File: config.mk
export PLATFORM = asap7
export DESIGN_NAME = full_adder
export DESIGN_NICKNAME = d
export VERILOG_FILES = /design/src/rtl/full_adder.sv
export SDC_FILE = /design/constraint.sdc
export NUM_CORES = 1
export LEC_CHECK = 0
export ABC_CLOCK_PERIOD_IN_PS = 230
export BUFFER_PORTS_ARGS = -buffer_cell BUFx4_ASAP7_75t_R
export CAP_MARGIN = 40
export CELL_PAD_IN_SITES_DETAIL_PLACEMENT = 1
export CELL_PAD_IN_SITES_GLOBAL_PLACEMENT = 2
export CORE_AREA = 1 1 5.1 5.3
export CORNER = TC
export DETAILED_ROUTE_END_ITERATION = 8
export DIE_AREA = 0 0 6.1 6.3
export PLACE_DENSITY_LB_ADDON = 0.1
export SYNTH_ARGS = -nofsm -noshare
export SYNTH_HDL_FRONTEND = slang
export SYNTH_HIERARCHICAL = 1
export SYNTH_MINIMUM_KEEP_SIZE = 0
export SYNTH_SLANG_ARGS = --single-unit
File: constraint.sdc
# times in ps, capacitances in fF
create_clock -name clk -period 230 [get_ports clk]
set_clock_uncertainty 10 [all_clocks]
set_input_delay 69 -clock clk [delete_from_list [all_inputs] [get_ports clk]]
set_output_delay 69 -clock clk [all_outputs]
set_load 3 [all_outputs]
File: src/rtl/full_adder.sv
// Registered WIDTH-bit ripple-carry adder with a valid qualifier and 1-cycle latency.
// Optional signed-overflow output is enabled by defining FULL_ADDER_OVF_EN.

module full_adder_cell (
  input  logic i_a,
  input  logic i_b,
  input  logic i_ci,
  output logic o_s,
  output logic o_co
);
  logic w_p;
  assign w_p  = i_a ^ i_b;
  assign o_s  = w_p ^ i_ci;
  assign o_co = (i_a & i_b) | (i_ci & w_p);
endmodule

module full_adder #(
  parameter int WIDTH = 1
) (
  input  logic             clk,
  input  logic             rst_n,
  input  logic             in_valid,
  input  logic [WIDTH-1:0] A,
  input  logic [WIDTH-1:0] B,
  input  logic             C,
  output logic [WIDTH-1:0] sum,
  output logic             carry,
  output logic             out_valid
`ifdef FULL_ADDER_OVF_EN
  ,
  output logic             overflow
`endif
);
  // w_c[i] is the carry into bit i; w_c[WIDTH] is the carry-out.
  logic [WIDTH:0]   w_c;
  logic [WIDTH-1:0] w_s;

  logic [WIDTH-1:0] r_sum;
  logic             r_carry;
  logic             r_vld;

  assign w_c[0] = C;

  full_adder_cell u_cell [WIDTH-1:0] (
    .i_a  (A),
    .i_b  (B),
    .i_ci (w_c[WIDTH-1:0]),
    .o_s  (w_s),
    .o_co (w_c[WIDTH:1])
  );

  // Datapath flops load only on accepted inputs, so X on idle cycles never reaches them.
  always_ff @(posedge clk) begin
    if (!rst_n) begin
      r_sum   <= '0;
      r_carry <= 1'b0;
      r_vld   <= 1'b0;
    end else begin
      r_vld <= in_valid;
      if (in_valid) begin
        r_sum   <= w_s;
        r_carry <= w_c[WIDTH];
      end
    end
  end

  assign sum       = r_sum;
  assign carry     = r_carry;
  assign out_valid = r_vld;

`ifdef FULL_ADDER_OVF_EN
  logic r_ovf;

  always_ff @(posedge clk) begin
    if (!rst_n)        r_ovf <= 1'b0;
    else if (in_valid) r_ovf <= w_c[WIDTH] ^ w_c[WIDTH-1];
  end

  assign overflow = r_ovf;
`endif

endmodule

======== Word-level counts from Yosys, hierarchy flattened ========
Cells that the tools add are included.
operators by class
  bitwise gates (word level) .............. 5
operators by type and width
  kind               count
  AND 1 bit          2
  bitwise XOR 1 bit  2
  OR 1 bit           1
word-level totals
  word-level logic and storage cells ...... 8
  flip-flop bits (word level) ............. 3

======== Longest topological paths before layout ========
Gate-level depths: netlist (run 1).
  depth after elaboration ................. 3
  depth in mapped cells ................... 4
  depth with buffers taken out ............ 4

======== Cells and area by module ========
Netlist (run 1), hierarchy kept.
by module, submodules not included
  module           times used  cells each  area each (µm²)
  full_adder       1           13          1.648
  full_adder_cell  1           3           0.350

======== Least setup slack after synthesis (run 1) ========
No wires, ideal clock.
  path kind ............................... in2reg
  from .................................... input port A
  to ...................................... register r_sum, in the netlist sum
  arrival time ............................ 174.6 ps
  path slack .............................. 27.9 ps
  setup time .............................. 17.5 ps
  data required time ...................... 202.5 ps
  cell stages on the path ................. 4
  path through ............................ FAx1 INVx3 AND2x2 OA21x2
on the way
  longest elaborated chain between the ends .. 2
ends and longest elaborated chain
  element               line  source
  start, declared       23    input logic [WIDTH-1:0] A,
  bitwise XOR 1 bit     12    assign w_p = i_a ^ i_b;
  bitwise XOR 1 bit     13    assign o_s = w_p ^ i_ci;
  via w_s               36    logic [WIDTH-1:0] w_s;
  end signal, assigned  61    r_sum <= w_s;
  end, declared         38    logic [WIDTH-1:0] r_sum;
The timed path passes the listed nets, and every way through them passes these cells.
A chain may end at the register's enable or synchronous reset.

======== Worst setup path after layout (run 1) ========
  from .................................... register r_sum, in the netlist sum
  to ...................................... output port sum
RTL lines
  element        line  source
  end, declared  26    output logic [WIDTH-1:0] sum,
No word-level cell between the ends.

==> flow_metrics.tcl, run 1 <==
set metrics [dict create \
    globalplace.congestion 0.4612 \
    grt.total_usage 0.01711 \
    p_seq_frac 0.327 \
    cp.arrival_ps 129 \
    power_uw 53.36 \
    initial_utilization 0.1218 \
    antenna_left 0 \
    grt_pass1_vias 178 \
    vias 149 \
    place_ws_ps -4.772 \
    fmaxAchievable_mhz 4797 \
    cts.repair.resized 0 \
    io_pins 9 \
    wirelength_microns 37 \
    hold_violations 0 \
    wl_per_cell_microns 0.6379 \
    cts_tree "built" \
    postCtsSetupBuffers 0 \
    root_buffer "BUFx2" \
    clock_path_buffers 2 \
    powerDensity_mw_per_mm2 13410 \
    core-area_sq_um 16.40 \
    max-slew-margin-rel 0.8037 \
    yosysSeqAreaShare 0.4380 \
    die_area_sq_um 38.43 \
    synthesis.area_sq_um 1.997 \
    grt_pass1_wl_microns 70 \
    syn_avg_cell_area_sq_um 0.1248 \
    cp_max_fo 2 \
    ys_types 7 \
    intPower_uw 40.46 \
    required_ps 151 \
    synth_warnings 33 \
    port_buffers 8 \
    drv_slew 0 \
    finalWorstSetupSlack_ps 21.54 \
    p_switching_uw 12.89 \
    max-vdd-ir-drop_mv 1.655 \
    swShare 0.2416 \
    grt_overflow 0 \
    dr.pass1.iters 1 \
    cp-start-kind "register" \
    h-tree-depth 1 \
    insertion_delay_ps 34 \
    finalSetupTns_ps 0 \
    hold_buffers 0 \
    period_share 0.9064 \
    p_leak_nw 2.987 \
    fp-row-count 15 \
    layout_commonest_cell "BUFx4" \
    hp-class "input port to register" \
    area_delta_synth_final_pct 99.32 \
    synthTopCellsByArea "DFFHQNx1, AND2x2, FAx1, OA21x2, NOR2x1" \
    drive_gt1_frac 0.6786 \
    cts_num_sinks 3 \
    die_w_microns 6.100 \
    status "finished clean" \
    first_iter_violations 0 \
    rsz0062_at_grt "false" \
    synth_top_area_frac 0.4380 \
    final_cell_mix "BUFx4, BUFx2, INVx1, AND2x2, DFFHQNx1" \
    clkTransAtPathRegs_ps 10 \
    ys_seq_elements 3 \
    route.detailed.drc 0 \
    min_period_ps 208.5 \
    viasPerCell 2.569 \
    nets 36 \
    setup_violations 0 \
    maxCapViolations 0 \
    syn-num-nets 23 \
    worst_slew_pin_slew_ps 62.81 \
    die_y_microns 6.300 \
    fin_util 0.2427 \
    dp_hpwl_microns 35.50 \
    combinationalPowerShare 0.202 \
    critPathCaptureType "primary output" \
    cts_inserted_buffers 3 \
    worstSetupPathType "register to primary output" \
    grt_max_degree 6 \
    yosysTopAreaCell "DFFHQNx1" \
    synthCells 16 \
    n_antenna_cell 0 \
    clock_power_share 0.472 \
]
[stage by stage]
| step | area (sq um) | cells | hold WS (ps) |
|---|---|---|---|
| 6_report | 3.980 | 58 | 52.56 |
| 2_1_floorplan | 1.997 | 16 | 59.87 |
| 5_1_grt | 3.980 | 58 | 51.37 |
| 3_3_place_gp | 3.689 | 54 | 62.41 |
| 3_5_place_dp | 3.689 | 54 | 62.22 |
| 4_1_cts | 3.980 | 58 | 52.43 |
[logic make-up after synthesis]
group | Yosys count | share of synthesized area
buffers and inverters | 5 | 0.1387
adder cells (fa/ha/maj) | 1 | 0.1022
AND/OR/NAND/NOR | 5 | 0.2190
AO/OA/AOI/OAI | 2 | 0.1022
flip-flops | 3 | 0.4380
[final timing paths]
| check | startpoint | end | slack, ps | cells after the start |
|---|---|---|---|---|
| hold reg to reg | carry$_SDFFE_PN0P_ | carry$_SDFFE_PN0P_ | 62 | 2 |
| setup / recovery | sum$_SDFFE_PN0P_ | sum | 22 | 2 |
| setup reg to reg | sum$_SDFFE_PN0P_ | sum$_SDFFE_PN0P_ | 118 | 2 |
| hold / removal | rst_n | carry$_SDFFE_PN0P_ | 53 | 2 |
[metal layers]
| metal | vias up | track usage | wire length (microns) |
|---|---|---|---|
| M1 | 66 | - | - |
| M2 | 66 | 0.02143 | 9 |
| M3 | 11 | 0.02604 | 17 |
| M4 | 6 | 0.01261 | 5 |
| M5 | 0 | 0.02720 | 3 |
| M6 | 0 | 0 | 0 |
| M7 | - | 0 | 0 |
[synth_stat cells, drive strengths merged]
| library cell | count |
|---|---|
| DFFHQN | 3 |
| OA21 | 2 |
| INV | 5 |
| NOR2 | 2 |
| FA | 1 |
| AND2 | 3 |
[sequential cells by signal, summed over array words and instances, names as in the netlist]
register / cells
carry: 1
out_valid: 1
sum: 1
[worst max-delay path, stage by stage, from the launching register on]
cell and delay, ps:
DFFHQNx1 56, INVx1 11, BUFx4 28
[power by group through the flow]
| stage | sequential, mW | combinational [mW] | clock, mW |
|---|---|---|---|
| floorplan | 0.0177 | 0.00578 | 0 |
| global placement | 0.0177 | 0.0110 | 0 |
| detailed placement | 0.0177 | 0.0110 | 0 |
| CTS | 0.0174 | 0.0110 | 0.0255 |
| global route | 0.0174 | 0.0114 | 0.0268 |
| finish | 0.0174 | 0.0108 | 0.0252 |
[layout make-up]
type                    instances  area [sq um]
well taps                      30        0.8748
clock buffers                   4        0.2916
repair buffers                  8        0.8165
flip-flops and latches          3        0.8748
fillers                        96         12.42
multi-input cells               8        0.8456
inverters                       5        0.2770
Power figures use the tool's default switching activity.
==> run 2: changes to the inputs <==
--- a/config.mk
+++ b/config.mk
@@ -5,6 +5,7 @@
 export SDC_FILE = /design/constraint.sdc
 export NUM_CORES = 1
 export LEC_CHECK = 0
+export ABC_AREA = 1
 export ABC_CLOCK_PERIOD_IN_PS = 230
 export BUFFER_PORTS_ARGS = -buffer_cell BUFx4_ASAP7_75t_R
 export CAP_MARGIN = 40
@@ -12,6 +13,7 @@
 export CELL_PAD_IN_SITES_GLOBAL_PLACEMENT = 2
 export CORE_AREA = 1 1 5.1 5.3
 export CORNER = TC
+export CTS_BUF_LIST = BUFx8_ASAP7_75t_R
 export DETAILED_ROUTE_END_ITERATION = 8
 export DIE_AREA = 0 0 6.1 6.3
 export PLACE_DENSITY_LB_ADDON = 0.1
==> flow_metrics.tcl, run 2 <==
set metrics [dict create \
    wl_m4_microns 3 \
    seq_area_sq_um 0.8748 \
    synthTopCellsByArea "DFFHQNx1, INVx3, NOR2x2, OAI21x1, FAx1" \
    wl_m3_microns 15 \
    status "finished clean" \
    wl_per_cell_microns 0.6102 \
    clock_path_buffers 2 \
    dp_hpwl_microns 35.50 \
    p_seq_frac 0.207 \
    critPathMaxStageDelay_ps 55 \
    initial_utilization 0.1386 \
    hold_violations 0 \
    syn-num-nets 24 \
    die_w_microns 6.100 \
    vias 161 \
    fmaxAchievable_mhz 4693 \
    hp-class "input port to register" \
    antenna_left 0 \
    finalSetupTns_ps 0 \
    final_cell_mix "BUFx4, INVx3, DFFHQNx1, BUFx8" \
    maxCapViolations 0 \
    multi_input_area_sq_um 0.9914 \
    max-vdd-ir-drop_mv 4.081 \
    swShare 0.1984 \
    synth_top_area_frac 0.3846 \
    rsz0062_at_grt "false" \
    fin_util 0.2764 \
    port_buffers 8 \
    wirelength_microns 36 \
    synth-main-ff-cell "DFFHQNx1" \
    period_share 0.9264 \
    grt_pass1_wl_microns 67 \
    combinationalPowerShare 0.153 \
    grt_pass1_vias 199 \
    drv_slew 0 \
    yosysTopAreaCell "DFFHQNx1" \
    n_antenna_cell 0 \
    setup_violations 0 \
    clkTransAtPathRegs_ps 9 \
    synth_warnings 33 \
    synthesis.area_sq_um 2.274 \
    power_uw 84.39 \
    critPathSlowestCell "DFFHQNx1" \
    cts_num_sinks 3 \
    intPower_uw 67.64 \
    cts_tree "built" \
    drt-m2-wl_microns 11 \
    min_period_ps 213.1 \
    area_delta_synth_final_pct 99.40 \
    globalplace.congestion 0.4573 \
    netlist_top_cells_count "INVx3, DFFHQNx1, NOR2x1, NOR2x2, OAI21x1" \
    path_cells "INVx3, BUFx4" \
    route.detailed.drc 0 \
    required_ps 151 \
    critPathCaptureType "primary output" \
    hold_buffers 0 \
    cp_num_buf_inv 2 \
    grt_max_degree 5 \
    synth.most_common_cell "INVx3" \
    insertion_delay_ps 40 \
    dr.pass1.iters 2 \
    grt_overflow 0 \
    io_pins 9 \
    grt.total_usage 0.01596 \
    layout_commonest_cell "BUFx4" \
    clock_power_share 0.640 \
    drive_gt1_frac 0.6552 \
    nets 37 \
    cp_max_fo 2 \
    cts.repair.resized 0 \
    h-tree-depth 1 \
    filler_cell_count 94 \
    cp.arrival_ps 134 \
    async_flop_share 0 \
    worstSetupPathType "register to primary output" \
    powerDensity_mw_per_mm2 18610 \
    synthCells 17 \
    worst_slew_pin_slew_ps 63.40 \
    core-area_sq_um 16.40 \
    max-slew-margin-rel 0.8019 \
    root_buffer "BUFx8" \
    postCtsSetupBuffers 0 \
    top_layer "M5" \
    yosysSeqAreaShare 0.3846 \
    crit_family "flip-flops" \
    viasPerCell 2.729 \
    cp-start-kind "register" \
    die_area_sq_um 38.43 \
    p_leak_nw 3.529 \
    die_y_microns 6.300 \
    ys_seq_elements 3 \
    ys_types 8 \
    syn_avg_cell_area_sq_um 0.1338 \
    cts_inserted_buffers 3 \
    p_switching_uw 16.74 \
    fp-row-count 15 \
    first_iter_violations 4 \
]
[run 2: path summary, 6_finish.rpt]
kind | slack, ps | to | startpoint | depth (start not counted)
max | 17 | carry | carry$_SDFFE_PN0P_ | 2
min | 47 | sum$_SDFFE_PN0P_ | rst_n | 3
max reg2reg | 118 | carry$_SDFFE_PN0P_ | carry$_SDFFE_PN0P_ | 3
min reg2reg | 60 | sum$_SDFFE_PN0P_ | sum$_SDFFE_PN0P_ | 3
[run 2: final cells by class]
class	instances	share of cell area
inverters	6	0.09003
clock buffers	3	0.1158
flip-flops and latches	3	0.1929
clock inverters	1	0.009646
well taps	30	0.1929
repair buffers	8	0.1801
multi-input cells	8	0.2186
[run 2: kinds of logic after synthesis]
kind of cell | after synthesis | share of synthesized area
buf+inv | 6 | 0.1795
simple gates | 5 | 0.2436
flops | 3 | 0.3846
compound gates | 2 | 0.1026
fa+ha+maj | 1 | 0.08974
[run 2: power by group through the flow]
stage	Sequential (mW)	Clock, mW	Combinational [mW]
floorplan	0.0177	0	0.00752
global placement	0.0177	0	0.0131
detailed placement	0.0177	0	0.0132
CTS	0.0175	0.0546	0.0132
global route	0.0175	0.0560	0.0136
finish	0.0174	0.0540	0.0129
[run 2: per-layer routing]
metal / vias to the layer above / track usage
M6: 0 / 0
M7: - / 0
M3: 12 / 0.02278
M5: 0 / 0.01850
M2: 73 / 0.02252
M1: 68 / -
M4: 8 / 0.01835
[run 2: stage by stage]
stage          worst slack, ps  hold WS, ps  instance area, sq um  std cells
4_1_cts                  15.99        47.37                 4.534         59
5_1_grt                  13.81        48.47                 4.534         59
2_1_floorplan            36.19        60.80                 2.274         17
6_report                 16.93        47.07                 4.534         59
3_5_place_dp             3.281        59.79                 3.966         55
3_3_place_gp             3.560        59.39                 3.966         55
[run 2: worst reg2reg max path, delay by kind of cell, from the launching register on]
kind	cells	stage delay, ps
AO/OA/AOI/OAI	1	14
flip-flops	1	54
buffers and inverters	1	12
AND/OR/NAND/NOR	1	10
==> run 3: changes to the inputs <==
==> constraint.sdc (replaced) <==
# times in ps, capacitances in fF
create_clock -name clk -period 230 [get_ports clk]
set_clock_uncertainty 10 [all_clocks]
set_input_delay 0 -clock clk [delete_from_list [all_inputs] [get_ports clk]]
set_output_delay 0 -clock clk [all_outputs]
set_load 3 [all_outputs]
==> flow_metrics.tcl, run 3 (synthesis results as in run 2) <==
set metrics [dict create \
    status "finished clean" \
    viasPerCell 2.969 \
    critPathCaptureType "primary output" \
    dr.pass1.iters 2 \
    grt_max_degree 5 \
    filler_cell_count 96 \
    antenna_left 0 \
    nets 42 \
    combinationalPowerShare 0.169 \
    power_uw 86.80 \
    io_pins 9 \
    p_leak_nw 3.900 \
    powerDensity_mw_per_mm2 17720 \
    cp_max_fo 2 \
    max-vdd-ir-drop_mv 3.422 \
    dpl.cell_count 55 \
    wl_m3_microns 17 \
    rsz0062_at_grt "false" \
    required_ps 220 \
    dp_hpwl_microns 34.20 \
    hold_ws_ps 1.862 \
    r2r-start "sum$_SDFFE_PN0P_" \
    fmaxAchievable_mhz 6947 \
    cts_tree "built" \
    h-tree-depth 1 \
    cts_inserted_buffers 3 \
    maxCapViolations 0 \
    grt_pass1_wl_microns 79 \
    multi_input_area_sq_um 0.9914 \
    hold_violations 0 \
    first_iter_violations 4 \
    globalplace.congestion 0.4573 \
    fin_area_sq_um 4.899 \
    holdCritStartpoint "in_valid" \
    hp-class "input port to register" \
    rr_worst_depth 5 \
    grt.total_usage 0.02019 \
    drv_slew 0 \
    initial_utilization 0.1386 \
    insertion_delay_ps 40 \
    layout_commonest_cell "BUFx4" \
    die_w_microns 6.100 \
    p_seq_frac 0.201 \
    final_cell_mix "BUFx4, INVx3, BUFx2" \
    finalSetupTns_ps 0 \
    wirelength_microns 43 \
    cp-start-kind "register" \
    die_area_sq_um 38.43 \
    min_period_ps 143.9 \
    reg2reg_setup_slack_ps 86 \
    holdPathEnd "out_valid$_SDFF_PN0_" \
    wl_per_cell_microns 0.6719 \
    swShare 0.2055 \
    postCtsSetupBuffers 0 \
    route.detailed.drc 0 \
    n_antenna_cell 0 \
    root_buffer "BUFx8" \
    clock_power_share 0.631 \
    vias 190 \
    port_buffers 8 \
    r2r_end "sum$_SDFFE_PN0P_" \
    die_y_microns 6.300 \
    p_switching_uw 17.84 \
    drive_gt1_frac 0.7059 \
    finalNonFillerCells 64 \
    intPower_uw 68.96 \
    period_share 0.6258 \
    area_delta_synth_final_pct 115.4 \
    cp.arrival_ps 134 \
    setup_violations 0 \
    place_area_sq_um 3.966 \
    grt_overflow 0 \
    worstSetupPathType "register to primary output" \
    clkTransAtPathRegs_ps 9 \
    cts_num_sinks 3 \
    whs_path_depth 3 \
    cts.repair.resized 0 \
    max-slew-margin-rel 0.7989 \
    worst_slew_pin_slew_ps 64.34 \
    drt-m2-wl_microns 13 \
    wl_m4_microns 6 \
    hold_buffers 5 \
    grt_pass1_vias 228 \
    seq_area_sq_um 0.8748 \
    fp-row-count 15 \
    clock_path_buffers 2 \
    core-area_sq_um 16.40 \
]
run 3: critical path, cell delays in order, from the launching register on:
cell and delay [ps]:
DFFHQNx1 55, INVx3 10, BUFx4 28
run 3: worst max-delay path by stage:
| stage | cells after the start | slack, ps | endpoint | start |
|---|---|---|---|---|
| 2_1_floorplan | 4 | 105 | sum$_SDFFE_PN0P_ | A |
| 3_3_place_gp | 5 | 71 | sum$_SDFFE_PN0P_ | A |
| 3_5_place_dp | 5 | 71 | sum$_SDFFE_PN0P_ | A |
| 4_1_cts | 2 | 86 | carry | carry$_SDFFE_PN0P_ |
| 5_1_grt | 5 | 82 | sum$_SDFFE_PN0P_ | sum$_SDFFE_PN0P_ |
| 6_report | 2 | 86 | sum | sum$_SDFFE_PN0P_ |
run 3: stage by stage:
stage                       util  setup slack, ps
final                     0.2987            86.06
after global routing      0.2987            82.36
after CTS                 0.2987            85.54
after detailed placement  0.2418            70.99
after global placement    0.2418            71.47
after floorplan                -            105.2
run 3: final cells by class:
cell class              count  area share
repair buffers             13      0.2411
well taps                  30      0.1786
clock buffers               3      0.1071
flip-flops and latches      3      0.1786
multi-input cells           8      0.2024
clock inverters             1    0.008929
inverters                   6     0.08333
run 3: routing by layer:
metal,global-route usage,share of wire
M2,0.02554,0.30
M3,0.02766,0.40
M4,0.02982,0.14
M5,0.02176,0.14
M6,0,0
M7,0,0
run 3: power groups by stage:
| stage | clock network, mW | registers [mW] | logic (mW) |
|---|---|---|---|
| final | 0.0547 | 0.0174 | 0.0146 |
| after CTS | 0.0554 | 0.0174 | 0.0149 |
| after global routing | 0.0571 | 0.0175 | 0.0154 |
| after detailed placement | 0 | 0.0177 | 0.0132 |
| after global placement | 0 | 0.0177 | 0.0131 |
| after floorplan | 0 | 0.0177 | 0.00752 |
